File: config.mk
export PLATFORM = asap7
export DESIGN_NAME = pipe_ctrl
export DESIGN_NICKNAME = d
export VERILOG_FILES = /design/src/rtl/pipe_ctrl_pkg.sv /design/src/rtl/pipe_ctrl_sat_counter.sv /design/src/rtl/pipe_ctrl.sv
export SDC_FILE = /design/constraint.sdc
export NUM_CORES = 1
export LEC_CHECK = 0
export ABC_AREA = 1
export BUFFER_PORTS_ARGS = -buffer_cell BUFx2_ASAP7_75t_R
export CAP_MARGIN = 20
export CELL_PAD_IN_SITES_DETAIL_PLACEMENT = 1
export CELL_PAD_IN_SITES_GLOBAL_PLACEMENT = 2
export CORE_MARGIN = 1.2
export CORE_UTILIZATION = 36
export CORNER = WC
export DETAILED_ROUTE_END_ITERATION = 8
export PLACE_DENSITY = 0.84
export SETUP_SLACK_MARGIN = 10.0
export SYNTH_ARGS = -nofsm -noshare
export SYNTH_HDL_FRONTEND = slang
export SYNTH_SLANG_ARGS = --single-unit
File: constraint.sdc
# times in ps, capacitances in fF
create_clock -name clk -period 570 [get_ports clk]
set_input_delay 57 -clock clk [delete_from_list [all_inputs] [get_ports clk]]
set_output_delay 57 -clock clk [all_outputs]
set_load 1 [all_outputs]
File: src/rtl/pipe_ctrl_pkg.sv
// pipe_ctrl_pkg: shared types, stage indices and redirect patterns for the pipeline controller
package pipe_ctrl_pkg;
   typedef enum logic [1:0] {RUN, HOLD, DRAIN} ctrl_state_t;
   typedef enum logic [1:0] {NONE, BR, TRAP} redir_kind_t;
   localparam int STG_FD = 0;
   localparam int STG_DE = 1;
   localparam int STG_EM = 2;
   localparam int STG_MW = 3;
   // {en[3:0], flush[3:0], pc_en}; a branch keeps EM/MW moving, a trap squashes everything
   function automatic logic [8:0] redir_pat(input redir_kind_t k);
      return (k == TRAP) ? 9'b0000_1111_1 : 9'b1100_0011_1;
   endfunction
endpackage

File: src/rtl/pipe_ctrl_sat_counter.sv
// sat_counter: saturating up-counter, holds at all-ones instead of wrapping
module sat_counter #(
   parameter int W = 16
) (
   input  logic         clk,
   input  logic         reset,
   input  logic         inc,
   output logic [W-1:0] count
);
   // count up on inc until every bit is set
   always_ff @(posedge clk)
      if (reset) count <= '0;
      else if (inc && !(&count)) count <= count + 1'b1;
endmodule

File: src/rtl/pipe_ctrl.sv
// pipe_ctrl: stall/flush sequencer for the four pipeline registers and the PC
module pipe_ctrl
   import pipe_ctrl_pkg::*;
#(
   parameter int STALL_CNT_W = 16
) (
   input  logic                   clk,
   input  logic                   reset,
   input  logic                   i_busy,
   input  logic                   ex_busy,
   input  logic                   load_use,
   input  logic                   d_busy,
   input  logic                   br_redirect,
   input  logic                   trap,
   output logic [3:0]             en,
   output logic [3:0]             flush,
   output logic                   pc_en,
   output logic                   redirect_pending,
   output logic [STALL_CNT_W-1:0] stall_cycles
);
   ctrl_state_t state_q, state_d;
   redir_kind_t kind_q, kind_d, req_kind, rel_kind;
   assign req_kind = trap ? TRAP : (br_redirect ? BR : NONE);
   assign rel_kind = trap ? TRAP : kind_q;
   // priority decode: reset, then held/draining redirects, then fresh redirect over the stall table
   always_comb begin
      state_d = state_q;
      kind_d = kind_q;
      redirect_pending = 1'b0;
      {en, flush, pc_en} = d_busy   ? 9'b0000_0000_0 :
                           ex_busy  ? 9'b1000_0100_0 :
                           load_use ? 9'b1100_0010_0 :
                           i_busy   ? 9'b1110_0001_0 : 9'b1111_0000_1;
      if (reset) begin
         {en, flush, pc_en} = 9'b0000_1111_0;
      end else if (state_q == HOLD) begin
         if (d_busy) begin
            redirect_pending = 1'b1;
            kind_d = rel_kind;
         end else begin
            {en, flush, pc_en} = redir_pat(rel_kind);
            kind_d = NONE;
            state_d = i_busy ? DRAIN : RUN;
         end
      end else if (state_q == DRAIN) begin
         flush[STG_FD] = 1'b1;
         pc_en = 1'b0;
         if (trap && d_busy) begin
            redirect_pending = 1'b1;
            kind_d = TRAP;
            state_d = HOLD;
         end else if (trap) begin
            {en, flush, pc_en} = redir_pat(TRAP);
         end else if (!i_busy) begin
            state_d = RUN;
         end
      end else if (req_kind != NONE) begin
         if (d_busy) begin
            redirect_pending = 1'b1;
            kind_d = req_kind;
            state_d = HOLD;
         end else begin
            {en, flush, pc_en} = redir_pat(req_kind);
            state_d = i_busy ? DRAIN : RUN;
         end
      end
   end
   // state and latched redirect kind; reset abandons any latched redirect
   always_ff @(posedge clk)
      if (reset) begin
         state_q <= RUN;
         kind_q <= NONE;
      end else begin
         state_q <= state_d;
         kind_q <= kind_d;
      end
   sat_counter #(.W(STALL_CNT_W)) u_stall (
      .clk   (clk),
      .reset (reset),
      .inc   (~pc_en),
      .count (stall_cycles)
   );
endmodule

; After elaboration in Yosys (flattened, before gate mapping)
; Index checks and enable logic that the tools add are counted.
[word_totals]
reg_bits = 20
output_inout_bits = 26
elab_cells = 76
[op_classes]
bitwise_logic = 1
addsub = 1
mux = 54
n_eq_ne = 8
reduce_logical = 9
[ops]
columns = op, n
row1 = $mux 4, 16
row2 = $mux 2, 17
row3 = $mux 9, 3
row4 = $add 16x1->16 const B, 1
row5 = $reduce_and 16->1, 1
row6 = $mux 1, 15
row7 = $mux 8, 1
row8 = $ne 4x3->1 const B, 2
row9 = $mux 7, 1
row10 = $eq 2x2->1 const B, 3
row11 = $mux 6, 1
row12 = $reduce_bool 3->1, 2
row13 = $reduce_and 4->1, 1
row14 = $ne 3x2->1 const B, 1
row15 = $reduce_and 3->1, 1
row16 = $eq 2x1->1 const B, 1
row17 = $logic_and 1x1->1, 2
row18 = $ne 2x2->1 const B, 1
row19 = $reduce_bool 2->1, 1
row20 = $logic_not 1->1, 1
row21 = $not 1->1, 1

; Logic depth before layout (Yosys ltp)
; Gate-level depths: netlist of the first run.
[logic_depth]
depth_word = 11
mapped_depth = 11
depth_no_buf = 9

; By module
; A second synthesis of the first run with hierarchy kept.
[unflattened]
cells_unflattened = 239
area_unflattened_um2 = 26.886
[by_module_without_submodules]
columns = mod, seq_area_each_um2, cells_each, n_inst, area_each_um2
row1 = sat_counter, 4.666, 132, 1, 15.499
row2 = pipe_ctrl, 1.166, 107, 1, 11.387

; Worst setup path after synthesis of the first run
; No wires, ideal clock.
[synth_timing]
path_kind = register to register
start = register state_q[0]
end = register u_stall.count[6]
t_required_ps = 540.1
slack_ps = 138.2
n_path_buf = 1
path_stages_with_launch = 10
arrival_ps = 401.9
cell_sequence = DFFHQNx1 -> INVx4 -> NAND2x2 -> NOR2x2 -> NOR2x2 -> INVx2 -> OAI21x1 -> BUFx12f -> NAND2x2 -> AOI21x1
[synth_via]
elab_chain_cells = 6
elab_cells_between_ends = 7
[synth_rtl]
columns = item, line
row1 = start: declaration, pipe_ctrl.sv:21  ; ctrl_state_t state_q, state_d;
row2 = start signal: assignment, pipe_ctrl.sv:74  ; state_q <= state_d;
row3 = $eq 2x2->1, pipe_ctrl.sv:45  ; end else if (state_q == DRAIN) begin
row4 = $mux 1, pipe_ctrl.sv:45
row5 = $mux 1 (*), pipe_ctrl.sv:36  ; end else if (state_q == HOLD) begin
row6 = $mux 1 (*), pipe_ctrl.sv:34  ; if (reset) begin
row7 = $not 1->1 (*), pipe_ctrl.sv:80  ; .inc (~pc_en),
row8 = $logic_and 1x1->1 (*), pipe_ctrl_sat_counter.sv:13  ; else if (inc && !(&count)) count <= count + 1'b1;
row9 = end signal: assignment, pipe_ctrl_sat_counter.sv:13
row10 = end: declaration, pipe_ctrl_sat_counter.sv:8  ; output logic [W-1:0] count
; Mark *: on every way between the ends. The rest lies on a longest branch, timed or not.
; A chain may end at the register's enable or synchronous reset.

; Final worst setup path of the first run
[layout_timing]
start = register state_q[0]
end = output flush[0]
[layout_via]
elab_chain_cells = 4
elab_cells_between_ends = 5
[layout_rtl]
columns = item, line
row1 = $eq 2x2->1, pipe_ctrl.sv:45
row2 = $mux 4, pipe_ctrl.sv:45
row3 = $mux 4 (*), pipe_ctrl.sv:36
row4 = $mux 4 (*), pipe_ctrl.sv:34
row5 = end: declaration, pipe_ctrl.sv:16  ; output logic [3:0] flush,
; Marked as above.

==> impl_metrics.env, run 1 <==
export IMPL_status="finished clean"
export IMPL_synth_nets=246
export IMPL_grt_max_degree=17
export IMPL_dpl_cell_area_sq_um=31.5
export IMPL_synth_top_cell_area_share=0.208
export IMPL_dieWidth_um=11.2
export IMPL_ir_worst_vdd_mv=1.05
export IMPL_cts_max_path_buffers=2
export IMPL_cap_viol_max_count=0
export IMPL_postRouteAntennaNets=0
export IMPL_ys_warnings_count=1
export IMPL_fmax_mhz=1970
export IMPL_relSlewSlack=0.600
export IMPL_drive_above_1_share=0.353
export IMPL_async_flop_share=0
export IMPL_row_count=32
export IMPL_n_antenna_cell=0
export IMPL_max_slew_worst_pin_slew_ps=128
export IMPL_required_ps=513
export IMPL_ios=34
export IMPL_hold_buffers=0
export IMPL_worstPathMaxFanout=8
export IMPL_root_buffer="BUFx2"
export IMPL_ys_seq_area_frac=0.208
export IMPL_clk_latency_ps=70
export IMPL_yosys_cell_types_count=27
export IMPL_grt_pass1_vias=1950
export IMPL_tns_ps=0
export IMPL_power_uw=87.8
export IMPL_post_route_min_period_ps=507
export IMPL_dieArea_sq_um=126
export IMPL_crit_type="flip-flop to primary output"
export IMPL_wl_um=528
export IMPL_clk_pin_slew_ps=56
export IMPL_synth_area_leaders="DFFHQNx1 21%, AOI21x1 12%, NAND2x1 10%, NOR2x1 9.4%, NAND2x2 6.8%"
export IMPL_ctsResizeCount=0
export IMPL_cts_max_level=1
export IMPL_end_kind="primary output"
export IMPL_yosys_register_bits=20
export IMPL_overflow=0
export IMPL_place_congestion=0.510
export IMPL_layout_nets=278
export IMPL_slew_violations=0
export IMPL_final_cells=333
export IMPL_dp_final_hpwl_um=433
export IMPL_drc=0
export IMPL_fillers=532
export IMPL_min_path_type="input port to flip-flop"
export IMPL_via_count=1952
export IMPL_start_kind="flip-flop"
export IMPL_numPortBuffers=33
export IMPL_powerDensity_nw_per_um2=2760
export IMPL_fin_crit_sh=0.889
export IMPL_firstDrtPassIters=2
export IMPL_final_cell_mix="37 x BUFx2, 32 x NAND2x1, 30 x NOR2x1"
export IMPL_synth_area_per_cell_sq_um=0.118
export IMPL_cp_arrival_ps=450
export IMPL_area_growth_pct=13.7
export IMPL_viasPerCell=5.86
export IMPL_syn_inst=238
export IMPL_grt_total_usage=0.0532
export IMPL_cts_sinks=20
export IMPL_cellLeakagePower_nw=375
export IMPL_numCtsBuffers=3
export IMPL_cts_tree="built"
export IMPL_drt_iter0_markers=27
export IMPL_initial_utilization=0.371
export IMPL_die_h_um=11.2
export IMPL_synth_top_area_cell="DFFHQNx1"
export IMPL_final_common_cell="BUFx2"
export IMPL_coreArea_sq_um=75.6
export IMPL_grt_pass1_wl_um=877
export IMPL_rsz0062_at_grt="no"
export IMPL_postCtsSetupRepairBufs=0
export IMPL_synthFlopType="DFFHQNx1"
export IMPL_fin_skew_ps=5.68
export IMPL_placed_cells=329
export IMPL_stdcell_area_sq_um=31.8
export IMPL_setup_viol_count_final=0
export IMPL_hold_viol_final=0
export IMPL_wl_per_cell_um=1.59
export IMPL_synth_cell_area_sq_um=28.0
sequential cells by signal (all words and copies together), names as in the netlist:
register	flops
u_stall.count	16
state_q	2
kind_q	2
worst max-delay path: stages, from the launching register on:
cell	delay, ps
DFFHQNx1	128
INVx4	31
NAND2x2	43
NOR2x1	41
NOR2x1	31
INVx1	25
OR3x1	46
BUFx2	32
worst paths after layout:
| path | start | to | slack, ps | cells after the start |
|---|---|---|---|---|
| setup / recovery | state_q[0]$_SDFFE_PP0P_ | flush[0] | 63 | 7 |
| hold / removal | reset | u_stall.count[12]$_SDFFE_PP0P_ | 27 | 2 |
| setup reg to reg | state_q[0]$_SDFFE_PP0P_ | u_stall.count[0]$_SDFFE_PP0P_ | 87 | 9 |
| hold reg to reg | kind_q[0]$_SDFFE_PP0P_ | kind_q[0]$_SDFFE_PP0P_ | 105 | 2 |
routing by layer:
| metal | part of all wire | up-vias | wire, um | track usage |
|---|---|---|---|---|
| M7 | 0 | - | 0 | 0 |
| M6 | 0 | 0 | 0 | 0 |
| M5 | 0.032 | 0 | 17 | 0.0120 |
| M4 | 0.057 | 23 | 30 | 0.0173 |
| M3 | 0.48 | 57 | 251 | 0.105 |
| M2 | 0.43 | 1054 | 229 | 0.124 |
| M1 | - | 818 | - | - |
cell families after synthesis:
family | synth area share
compound gates | 0.221
flops | 0.208
simple gates | 0.412
buf+inv | 0.102
xor+xnor | 0.0573
synthesized netlist by cell type (all sizes together), types with 6 or more instances:
cell and n:
BUF 9, AO21 7, NAND3 6, AND2 7, INV 34, OAI21 10
AND3 8, XOR2 10, NOR2 36, DFFHQN 20, NAND2 45, AOI21 28
layout make-up:
class | instances | area (sq um) | share of cell area
timing repair buffer | 36 | 2.71 | 0.0852
clock buffer | 4 | 0.335 | 0.0105
inverter | 34 | 1.76 | 0.0554
multi-input combinational | 175 | 19.3 | 0.607
tap | 64 | 1.87 | 0.0586
sequential | 20 | 5.83 | 0.183
where the power goes:
group | internal [mW] | leakage (nW) | switching [mW] | total [mW]
Sequential | 0.0350 | 51.9 | 0.00243 | 0.0374
Combinational | 0.0121 | 319 | 0.0206 | 0.0331
Clock | 0.00673 | 4.71 | 0.0106 | 0.0173
through the flow:
step           setup WS [ps]   util  hold slack [ps]
2_1_floorplan            138      -             82.3
3_3_place_gp             101  0.417              105
3_5_place_dp            93.4  0.417              106
4_1_cts                 62.3  0.421             26.0
5_1_grt                 45.8  0.421             24.8
6_report                63.4  0.421             26.6
(Power assumes the default switching activity.)
==> inputs of run 2 (changes only) <==
Settings changed: ABC_AREA 1 to not set, CORE_UTILIZATION 36 to 34.
==> run 2 against run 1 <==
  * Critical path depth is 1 lower
  * Worst hold slack gained 19 ps
  * Clock skew grew 1.6 ps
  * Critical endpoint is now flush[2]
  * Largest power group unchanged
  * Highest routed layer unchanged
==> impl_metrics.env, run 2 <==
export IMPL_n_antenna_cell=0
export IMPL_post_route_min_period_ps=507
export IMPL_final_seq_area_sq_um=5.83
export IMPL_status="finished clean"
export IMPL_fin_skew_ps=7.23
export IMPL_dp_worst_setup_slack_ps=129
export IMPL_synth_nets=192
export IMPL_clk_pin_slew_ps=55
export IMPL_synth_top_area_cell="DFFHQNx1"
export IMPL_max_slew_worst_pin_slew_ps=124
export IMPL_dieArea_sq_um=106
export IMPL_grt_max_degree=18
export IMPL_cp_arrival_ps=450
export IMPL_place_congestion=0.536
export IMPL_top_register="u_stall.count"
export IMPL_slew_violations=0
export IMPL_ir_worst_vdd_mv=0.879
export IMPL_multi_input_area_sq_um=12.5
export IMPL_hold_viol_final=0
export IMPL_ios=34
export IMPL_largest_reg_flops=16
export IMPL_synth_most_common_cell="INVx1"
export IMPL_drt_m2_wl_um=201
export IMPL_numPortBuffers=33
export IMPL_worstPathMaxFanout=10
export IMPL_dieWidth_um=10.3
export IMPL_firstDrtPassIters=2
export IMPL_coreArea_sq_um=59.2
export IMPL_drive_above_1_share=0.380
export IMPL_min_path_type="input port to flip-flop"
export IMPL_ys_top_cells_by_count="26 x INVx1, 20 x DFFHQNx1, 14 x AO21x1"
export IMPL_numCtsBuffers=3
export IMPL_start_kind="flip-flop"
export IMPL_final_cells=264
export IMPL_wl_per_cell_um=1.71
export IMPL_placed_cells=260
export IMPL_grt_pass1_wl_um=751
export IMPL_ys_seq_area_frac=0.275
export IMPL_final_cell_mix="41 x BUFx2, 26 x INVx1, 20 x DFFHQNx1"
export IMPL_layout_setup_ws_ps=62.6
export IMPL_ys_warnings_count=1
export IMPL_root_buffer="BUFx2"
export IMPL_rsz0062_at_grt="no"
export IMPL_row_count=28
export IMPL_dp_final_hpwl_um=341
export IMPL_powerDensity_nw_per_um2=2830
export IMPL_area_growth_pct=14.6
export IMPL_wl_m4_um=25
export IMPL_power_uw=68.9
export IMPL_postRouteAntennaNets=0
export IMPL_cts_tree="built"
export IMPL_final_common_cell="BUFx2"
export IMPL_fmax_mhz=1970
export IMPL_cellLeakagePower_nw=295
export IMPL_async_flop_share=0
export IMPL_ctsResizeCount=0
export IMPL_crit_type="flip-flop to primary output"
export IMPL_r2r_start="state_q[1]$_SDFFE_PP0P_"
export IMPL_tns_ps=0
export IMPL_postCtsSetupRepairBufs=0
export IMPL_drc=0
export IMPL_cp_endpoint="flush[2]"
export IMPL_cts_max_level=1
export IMPL_hold_buffers=0
export IMPL_initial_utilization=0.359
export IMPL_synth_area_leaders="DFFHQNx1 27%, AO21x1 5.8%, OA211x2 5.5%, INVx1 5.4%, AND3x1 4.5%"
export IMPL_top_regs="u_stall.count: 16 flops, kind_q: 2 flops, state_q: 2 flops"
export IMPL_cts_sinks=20
export IMPL_grt_total_usage=0.0519
export IMPL_overflow=0
export IMPL_via_count=1691
export IMPL_rr_worst_depth=6
export IMPL_layout_nets=217
export IMPL_yosys_register_bits=20
export IMPL_grt_pass1_vias=1690
export IMPL_end_kind="primary output"
export IMPL_die_h_um=10.3
export IMPL_yosys_cell_types_count=31
export IMPL_relSlewSlack=0.613
export IMPL_rrSetupSlack_ps=123
export IMPL_drt_iter0_markers=46
export IMPL_setup_viol_count_final=0
export IMPL_clk_latency_ps=70
export IMPL_cts_max_path_buffers=2
export IMPL_synth_top_cell_area_share=0.275
export IMPL_r2r_end="u_stall.count[14]$_SDFFE_PP0P_"
export IMPL_syn_inst=184
export IMPL_whs_ps=45.6
export IMPL_viasPerCell=6.41
export IMPL_synth_cell_area_sq_um=21.2
export IMPL_fin_crit_sh=0.890
export IMPL_dr_wl_m3_um=209
export IMPL_cap_viol_max_count=0
export IMPL_synthFlopType="DFFHQNx1"
export IMPL_crit_path_start="state_q[1]$_SDFFE_PP0P_"
export IMPL_wl_um=452
export IMPL_synth_area_per_cell_sq_um=0.115
export IMPL_fillers=385
export IMPL_required_ps=513
==> run 2: cell types whose count changed after synthesis, moves of 6 or more <==
cell     previous run  this run
AOI21x1            28         8
NAND2x1            32         7
XOR2x2             10         0
OR3x1               2         9
INVx2              10         3
NAND2x2            13         0
AO21x1              7        14
NAND3x1             6         0
OA211x2             1        10
NOR2x1             30        10
OAI21x1            10         2
==> run 2: layout make-up <==
cell class | instances | share of cell area
Multi-Input combinational cell | 117 | 0.512
Sequential cell | 20 | 0.240
Timing Repair Buffer | 38 | 0.114
Tap cell | 56 | 0.0671
Inverter | 29 | 0.0539
Clock buffer | 4 | 0.0138
==> run 2: stage by stage <==
stage          area (sq um)   util
6_report               24.3  0.411
5_1_grt                24.3  0.411
4_1_cts                24.3  0.411
3_5_place_dp           24.0  0.406
3_3_place_gp           24.0  0.406
2_1_floorplan          21.2      -
==> run 2: critical path, cell delays in order, from the launching register on <==
cell      delay, ps
DFFHQNx1        115
BUFx2            69
AND4x1           73
OA21x2           41
OR2x2            28
AO21x1           24
BUFx2            29
==> run 2: report_power, final <==
| group | total (mW) | internal [mW] | switching [mW] |
|---|---|---|---|
| clock network | 0.0172 | 0.00673 | 0.0105 |
| registers | 0.0352 | 0.0339 | 0.00129 |
| logic | 0.0165 | 0.00726 | 0.00899 |
==> run 2: cell families (layout without fill, tap and decap cells) <==
kind of cell	after synthesis	count (layout)	share of synthesized area
AO/OA/AOI/OAI	51	51	0.286
adder cells (fa/ha/maj)	2	2	0.0124
buffers and inverters	47	71	0.139
flip-flops	20	20	0.275
AND/OR/NAND/NOR	64	64	0.289
==> run 2: metal layers <==
| metal | vias to the layer above | track usage | share of wire |
|---|---|---|---|
| M2 | 927 | 0.120 | 0.44 |
| M5 | 0 | 0.0158 | 0.033 |
| M3 | 58 | 0.0981 | 0.46 |
| M6 | 0 | 0 | 0 |
| M1 | 685 | - | - |
| M4 | 21 | 0.0179 | 0.055 |
| M7 | - | 0 | 0 |
==> run 2: how the worst min path moves through the flow <==
| stage | from | endpoint | slack [ps] | depth (start not counted) |
|---|---|---|---|---|
| after floorplan | u_stall.count[15]$_SDFFE_PP0P_ | u_stall.count[15]$_SDFFE_PP0P_ | 81 | 1 |
| after global placement | u_stall.count[15]$_SDFFE_PP0P_ | u_stall.count[15]$_SDFFE_PP0P_ | 86 | 1 |
| after detailed placement | u_stall.count[15]$_SDFFE_PP0P_ | u_stall.count[15]$_SDFFE_PP0P_ | 87 | 1 |
| after CTS | i_busy | state_q[1]$_SDFFE_PP0P_ | 44 | 4 |
| after global routing | i_busy | state_q[1]$_SDFFE_PP0P_ | 46 | 4 |
| final | i_busy | state_q[1]$_SDFFE_PP0P_ | 46 | 4 |
